`src/rtl/ps2_host_cmd_ctrl.sv`:
```
// PS/2 host-to-device command sequencer: inhibit, request-to-send, 11-bit shift,
// line-ACK check and device response wait with one-shot resend handling.
module ps2_host_cmd_ctrl #(
  parameter int unsigned INHIBIT_CYCLES = 1000,
  parameter int unsigned TIMEOUT_CYCLES = 200000,
  parameter int unsigned MAX_RETRY      = 1
) (
  input  logic       i_clk,
  input  logic       i_rst,
  input  logic       i_cmd_valid,
  input  logic [7:0] i_cmd_data,
  output logic       o_cmd_ready,
  input  logic       i_ps2_clk_in,
  input  logic       i_ps2_data_in,
  output logic       o_ps2_clk_oe,
  output logic       o_ps2_data_oe,
  input  logic       i_rx_valid,
  input  logic [7:0] i_rx_data,
  output logic       o_rx_inhibit,
  output logic       o_busy,
  output logic       o_done,
  output logic       o_err,
  output logic [1:0] o_err_code
);

  localparam int unsigned TMR_MAX = (INHIBIT_CYCLES > TIMEOUT_CYCLES) ? INHIBIT_CYCLES : TIMEOUT_CYCLES;
  localparam int unsigned TMR_W   = $clog2(TMR_MAX + 1);
  localparam int unsigned RTY_W   = $clog2(MAX_RETRY + 2);
  localparam logic [TMR_W-1:0] INH_LAST = TMR_W'(INHIBIT_CYCLES - 1);
  localparam logic [TMR_W-1:0] TO_LAST  = TMR_W'(TIMEOUT_CYCLES - 1);
  localparam logic [RTY_W-1:0] RTY_MAX  = RTY_W'(MAX_RETRY);

  typedef enum logic [2:0] {
    S_IDLE, S_INHIBIT, S_SEND, S_WAIT_ACK, S_WAIT_IDLE, S_WAIT_RESP
  } state_t;

  state_t           r_state, w_state_nxt;
  logic             r_clk_s1, r_clk_s2, r_clk_prev, r_dat_s1, r_dat_s2;
  logic             w_fall, w_timeout;
  logic [7:0]       r_byte, w_byte_nxt;
  logic             r_par, w_par_nxt;
  logic [3:0]       r_bit_cnt, w_bit_cnt_nxt;
  logic [TMR_W-1:0] r_tmr, w_tmr_nxt;
  logic [RTY_W-1:0] r_retry, w_retry_nxt;
  logic [1:0]       r_err_code, w_err_code_nxt;
  logic             w_done_evt, w_err_evt;
  logic             r_cmd_ready, r_clk_oe, r_data_oe, r_rx_inhibit, r_busy, r_done, r_err;
  logic             w_cmd_ready_nxt, w_clk_oe_nxt, w_data_oe_nxt, w_rx_inhibit_nxt, w_busy_nxt;

  assign w_fall    = r_clk_prev & ~r_clk_s2;
  assign w_timeout = (r_tmr == TO_LAST);

  // Line synchronisers preset high so reset never fabricates a falling edge.
  always_ff @(posedge i_clk) begin
    if (i_rst) begin
      r_clk_s1 <= 1'b1; r_clk_s2 <= 1'b1; r_clk_prev <= 1'b1;
      r_dat_s1 <= 1'b1; r_dat_s2 <= 1'b1;
    end else begin
      r_clk_s1 <= i_ps2_clk_in;  r_clk_s2 <= r_clk_s1; r_clk_prev <= r_clk_s2;
      r_dat_s1 <= i_ps2_data_in; r_dat_s2 <= r_dat_s1;
    end
  end

  always_ff @(posedge i_clk) begin
    if (i_rst) r_state <= S_IDLE;
    else       r_state <= w_state_nxt;
  end

  // Next state and datapath updates; timeout takes priority over any line event.
  always_comb begin
    w_state_nxt    = r_state;
    w_byte_nxt     = r_byte;
    w_par_nxt      = r_par;
    w_bit_cnt_nxt  = r_bit_cnt;
    w_tmr_nxt      = r_tmr + TMR_W'(1);
    w_retry_nxt    = r_retry;
    w_err_code_nxt = r_err_code;
    w_done_evt     = 1'b0;
    w_err_evt      = 1'b0;
    case (r_state)
      S_IDLE: begin
        w_tmr_nxt = '0;
        if (i_cmd_valid && r_cmd_ready) begin
          w_byte_nxt     = i_cmd_data;
          w_par_nxt      = ~^i_cmd_data;
          w_err_code_nxt = 2'd0;
          w_retry_nxt    = '0;
          w_bit_cnt_nxt  = 4'd0;
          w_state_nxt    = S_INHIBIT;
        end
      end
      S_INHIBIT: begin
        if (r_tmr == INH_LAST) begin
          w_tmr_nxt     = '0;
          w_bit_cnt_nxt = 4'd0;
          w_state_nxt   = S_SEND;
        end
      end
      S_SEND, S_WAIT_ACK, S_WAIT_IDLE, S_WAIT_RESP: begin
        if (w_timeout) begin
          w_err_evt      = 1'b1;
          w_err_code_nxt = 2'd1;
          w_state_nxt    = S_IDLE;
        end else if (r_state == S_SEND) begin
          if (w_fall) begin
            w_bit_cnt_nxt = r_bit_cnt + 4'd1;
            if (r_bit_cnt == 4'd9) w_state_nxt = S_WAIT_ACK;
          end
        end else if (r_state == S_WAIT_ACK) begin
          if (w_fall) begin
            if (!r_dat_s2) begin
              w_state_nxt = S_WAIT_IDLE;
            end else begin
              w_err_evt      = 1'b1;
              w_err_code_nxt = 2'd2;
              w_state_nxt    = S_IDLE;
            end
          end
        end else if (r_state == S_WAIT_IDLE) begin
          if (r_clk_s2 && r_dat_s2) begin
            w_tmr_nxt   = '0;
            w_state_nxt = S_WAIT_RESP;
          end
        end else if (i_rx_valid) begin
          if (i_rx_data == 8'hFA) begin
            w_done_evt  = 1'b1;
            w_state_nxt = S_IDLE;
          end else if (i_rx_data == 8'hFE) begin
            if (r_retry < RTY_MAX) begin
              w_retry_nxt   = r_retry + RTY_W'(1);
              w_tmr_nxt     = '0;
              w_bit_cnt_nxt = 4'd0;
              w_state_nxt   = S_INHIBIT;
            end else begin
              w_err_evt      = 1'b1;
              w_err_code_nxt = 2'd3;
              w_state_nxt    = S_IDLE;
            end
          end
        end
      end
      default: w_state_nxt = S_IDLE;
    endcase
  end

  // Output values for the upcoming state; registered below.
  always_comb begin
    w_clk_oe_nxt     = (w_state_nxt == S_INHIBIT);
    w_data_oe_nxt    = 1'b0;
    w_rx_inhibit_nxt = (w_state_nxt == S_INHIBIT) || (w_state_nxt == S_SEND) ||
                       (w_state_nxt == S_WAIT_ACK) || (w_state_nxt == S_WAIT_IDLE);
    w_busy_nxt       = (w_state_nxt != S_IDLE);
    w_cmd_ready_nxt  = (w_state_nxt == S_IDLE);
    if (w_state_nxt == S_SEND) begin
      if (w_bit_cnt_nxt == 4'd0)      w_data_oe_nxt = 1'b1;
      else if (w_bit_cnt_nxt <= 4'd8) w_data_oe_nxt = ~w_byte_nxt[3'(w_bit_cnt_nxt - 4'd1)];
      else if (w_bit_cnt_nxt == 4'd9) w_data_oe_nxt = ~w_par_nxt;
    end
  end

  always_ff @(posedge i_clk) begin
    if (i_rst) begin
      r_byte <= '0; r_par <= 1'b0; r_bit_cnt <= '0; r_tmr <= '0; r_retry <= '0;
      r_err_code <= '0; r_cmd_ready <= 1'b1; r_clk_oe <= 1'b0; r_data_oe <= 1'b0;
      r_rx_inhibit <= 1'b0; r_busy <= 1'b0; r_done <= 1'b0; r_err <= 1'b0;
    end else begin
      r_byte <= w_byte_nxt; r_par <= w_par_nxt; r_bit_cnt <= w_bit_cnt_nxt;
      r_tmr <= w_tmr_nxt; r_retry <= w_retry_nxt; r_err_code <= w_err_code_nxt;
      r_cmd_ready <= w_cmd_ready_nxt; r_clk_oe <= w_clk_oe_nxt; r_data_oe <= w_data_oe_nxt;
      r_rx_inhibit <= w_rx_inhibit_nxt; r_busy <= w_busy_nxt;
      r_done <= w_done_evt; r_err <= w_err_evt;
    end
  end

  assign o_cmd_ready   = r_cmd_ready;
  assign o_ps2_clk_oe  = r_clk_oe;
  assign o_ps2_data_oe = r_data_oe;
  assign o_rx_inhibit  = r_rx_inhibit;
  assign o_busy        = r_busy;
  assign o_done        = r_done;
  assign o_err         = r_err;
  assign o_err_code    = r_err_code;

endmodule

```
`config.mk`:
```
export PLATFORM = asap7
export DESIGN_NAME = ps2_host_cmd_ctrl
export DESIGN_NICKNAME = d
export VERILOG_FILES = /design/src/rtl/ps2_host_cmd_ctrl.sv
export SDC_FILE = /design/constraint.sdc
export NUM_CORES = 1
export LEC_CHECK = 0
export ABC_AREA = 1
export BUFFER_PORTS_ARGS = -buffer_cell BUFx2_ASAP7_75t_R
export CORE_AREA = 1 1 12.2 12.4
export CORNER = TC
export CTS_CLUSTER_SIZE = 28
export DETAILED_ROUTE_END_ITERATION = 7
export DIE_AREA = 0 0 13.2 13.4
export SLEW_MARGIN = 20
export SYNTH_ARGS = -nofsm -noshare
export SYNTH_HDL_FRONTEND = slang
export SYNTH_SLANG_ARGS = --single-unit
```
`constraint.sdc`:
```
# times in ps, capacitances in fF
create_clock -name i_clk -period 521 [get_ports i_clk]
set_input_delay 52.1 -clock i_clk [delete_from_list [all_inputs] [get_ports i_clk]]
set_output_delay 52.1 -clock i_clk [all_outputs]
set_load 1 [all_outputs]
```
==> impl_results.md <==
* Min cycle time layout at 384.6 ps
* Synth area leader: DFFHQNx1
* Port bufs at 30
* Pwr dens at approximately 4400 nW/um^2
* Number of global-route vias before repair at between 3000 and 4000
* Antenna viol nets, final at 0
* Final number of hold-violating endpoints at 0
* Crit. End Element: flip-flop
* Chip Width at approximately 13 um
* DRT Pass-1 Iters at 2
* Class of the most critical hold timing path: input port to flip-flop
* Worst hold slack at 11.17 ps
* Largest net degree at the start of global routing at 21
* DRC viols at 0
* CTS buffer count at 5
* Max cap viols at 0
* Initial Util at 0.3750
* Clock tree sinks at 50
* Worst slew margin at 0.6070
* Critical path type: flip-flop to flip-flop
* Static Leakage at around 0.045 uW
* GRT Util Overall at 0.05976
* Final setup viols at 0
* Top Ports at 31
* TNS Setup at 0 ps
* Period utilization at 0.7382
* Wire length of the first global-routing pass at 1347 um
* Postcts setup bufs at 0
* Yosys cell types at 32
* Final Skew at 4.074 ps
* Commonest non-fill, non-tap cell in the layout: INVx1
* DR vias at approximately 3100
* GRT Residual Overflow at 0
* Post-Place Cell Area at 50.17 um^2
* Post-DP HPWL at 659.9 um
* Gp weighted congestion at 0.5874
* Yosys warning count at 1
* Worst R2R Path Depth at 13
* Critical path launch point type: flip-flop
* Initial drt markers at 44
* DR vias/cell at ~6
* Post-Route WL at between 800 and 900 um
* Cells after DPL at 508
* Fmax at 2600 MHz
* Share of cells above drive strength 1 at 0.2540
* Status: finished clean
* Ant. Diodes at 0
* Core Footprint at 123.1 um^2
* Area growth syn-to-layout at 10.45%
* Sequential fraction of the synthesis area at 0.3158
* Synthesized area per cell at around 0.11 um^2
* Clk root buf: BUFx4
* Cells taking the most area after synthesis: DFFHQNx1 32%, NOR2x1 10%, NAND2x1 8.9%, INVx1 6.3%, AND3x1 4.4%
* Syn_nets at 425
* Gate Count Post-Synth at 403
* RSZ-0062 raised after global routing: false
* Synthesized area at 46.18 um^2
* Final cell count without fillers at 515
* Final core occ at 0.4142
* Hold depth at 2
* Post-route cell area at 51.00 um^2
* # resized after CTS at 0
* Fin nets at 455
* Critical-path maximum fanout at 9
* # rows at around 40
* Synthesized flop and latch total at 50
* CP Data Required Time at 579 ps
* Commonest cells after routing, fill and taps aside: 67 x INVx1, 55 x NOR2x1, 50 x DFFHQNx1
* H-tree depth at 2
* Post-synth top area share at 0.3158
* Clock transition at path regs at 27 ps
* Die area at 176.9 um^2
* Hold_buf cts at 0
* Die H at between 10 and 15 um
* CTS tree: done
* Count of pins over their slew limit at 0
* Clock Path Buffers at 2
* Clk Latency, worst-skew pair at 60 ps
* Worst Path Arrival at 443 ps
* Average routed wire per standard cell at 1.573 um
* Worst-Margin Slew at approximately 130 ps
* VDD IR max at 3.155 mV
* FILL cells at slightly below 700
## state kept, by name, indices dropped and copies added (netlist names)
signal	cells
o_err	1
o_done	1
o_ps2_clk_oe	1
o_cmd_ready	1
r_state	3
r_par	1
o_err_code	2
r_dat_s1	1
r_bit_cnt	4
r_tmr	18
o_busy	1
r_byte	8
r_retry	2
r_clk_s2	1
r_dat_s2	1
r_clk_s1	1
o_rx_inhibit	1
o_ps2_data_oe	1
r_clk_prev	1
## worst max-delay path, cell delays in order, from the launching register on
cell	delay [ps]
DFFHQNx1	83
INVx1	32
NOR2x1	25
NOR2x2	26
AOI21x1	47
NAND2x1	24
NOR2x2	20
INVx2	12
NAND2x2	27
OAI21x1	16
NAND2x1	23
NOR2x1	17
AOI21x1	15
AOI21x1	10
## per-layer routing
layer | share of wire | global-route usage | routed length, um | vias to the layer above
M7 | 0 | 0 | 0 | -
M6 | 0 | 0 | 0 | 0
M5 | 0.046 | 0.02530 | 37 | 0
M4 | 0.054 | 0.01514 | 44 | 37
M3 | 0.50 | 0.1217 | 404 | 118
M2 | 0.40 | 0.1294 | 324 | 1621
M1 | - | - | - | 1322
## cells by family after synthesis
logic type / count (synthesis) / synth area share
buffers and inverters: 81 / 0.08620
and+or+nand+nor: 188 / 0.3931
AOI/OAI and AO/OA: 73 / 0.1667
DFF: 50 / 0.3158
xor gates and xnor gates: 11 / 0.03821
## power breakdown
part	internal [uW]	switching, uW
clock network	27.0	38.1
registers	119	2.41
logic	19.0	20.6
total	165	61.1
## through the flow
stage / total power (uW) / setup slack, ps
2_1_floorplan: 158.5 / 179.1
3_3_place_gp: 165.8 / 148.8
3_5_place_dp: 166.0 / 142.9
4_1_cts: 227.8 / 138.4
5_1_grt: 233.5 / 122.6
6_report: 225.8 / 136.4
## synthesized netlist by cell type
cell type  number
OA21x2         16
OA211x2         1
OR5x1           1
INVx2           5
NOR3x1          2
OAI21x1        17
AND2x2         21
AND2x4          1
AND4x1          2
NAND3x1         9
INVx1          67
AND3x1         23
OR4x1           2
NAND2x2         4
NAND2x1        47
AOI21x1        15
XOR2x2          9
BUFx2           6
AND5x1          1
XNOR2x2         2
AND4x2          1
AO21x2          2
OR3x1          10
OR2x2           2
INVx4           2
NOR2x2          6
DFFHQNx1       50
AOI211x1        1
AO21x1         21
NOR2x1         55
BUFx6f          1
AND3x4          1
## final cells by class
class | count | area [um^2] | share of cell area
inverter | 74 | 3.397 | 0.06661
multi-input combinational | 272 | 27.61 | 0.5415
timing repair buffer | 30 | 2.187 | 0.04288
clock buffer | 6 | 0.7144 | 0.01401
sequential | 50 | 14.58 | 0.2859
clock inverter | 1 | 0.1166 | 0.002287
tap | 82 | 2.391 | 0.04688
## final timing paths
kind / start / to / slack (ps)
setup / recovery: r_state[1] / o_ps2_data_oe / 136
hold / removal: i_ps2_clk_in / r_clk_s1 / 11
setup reg to reg: r_state[1] / o_ps2_data_oe / 136
hold reg to reg: r_dat_s1 / r_dat_s2 / 46
(Power assumes the default switching activity.)
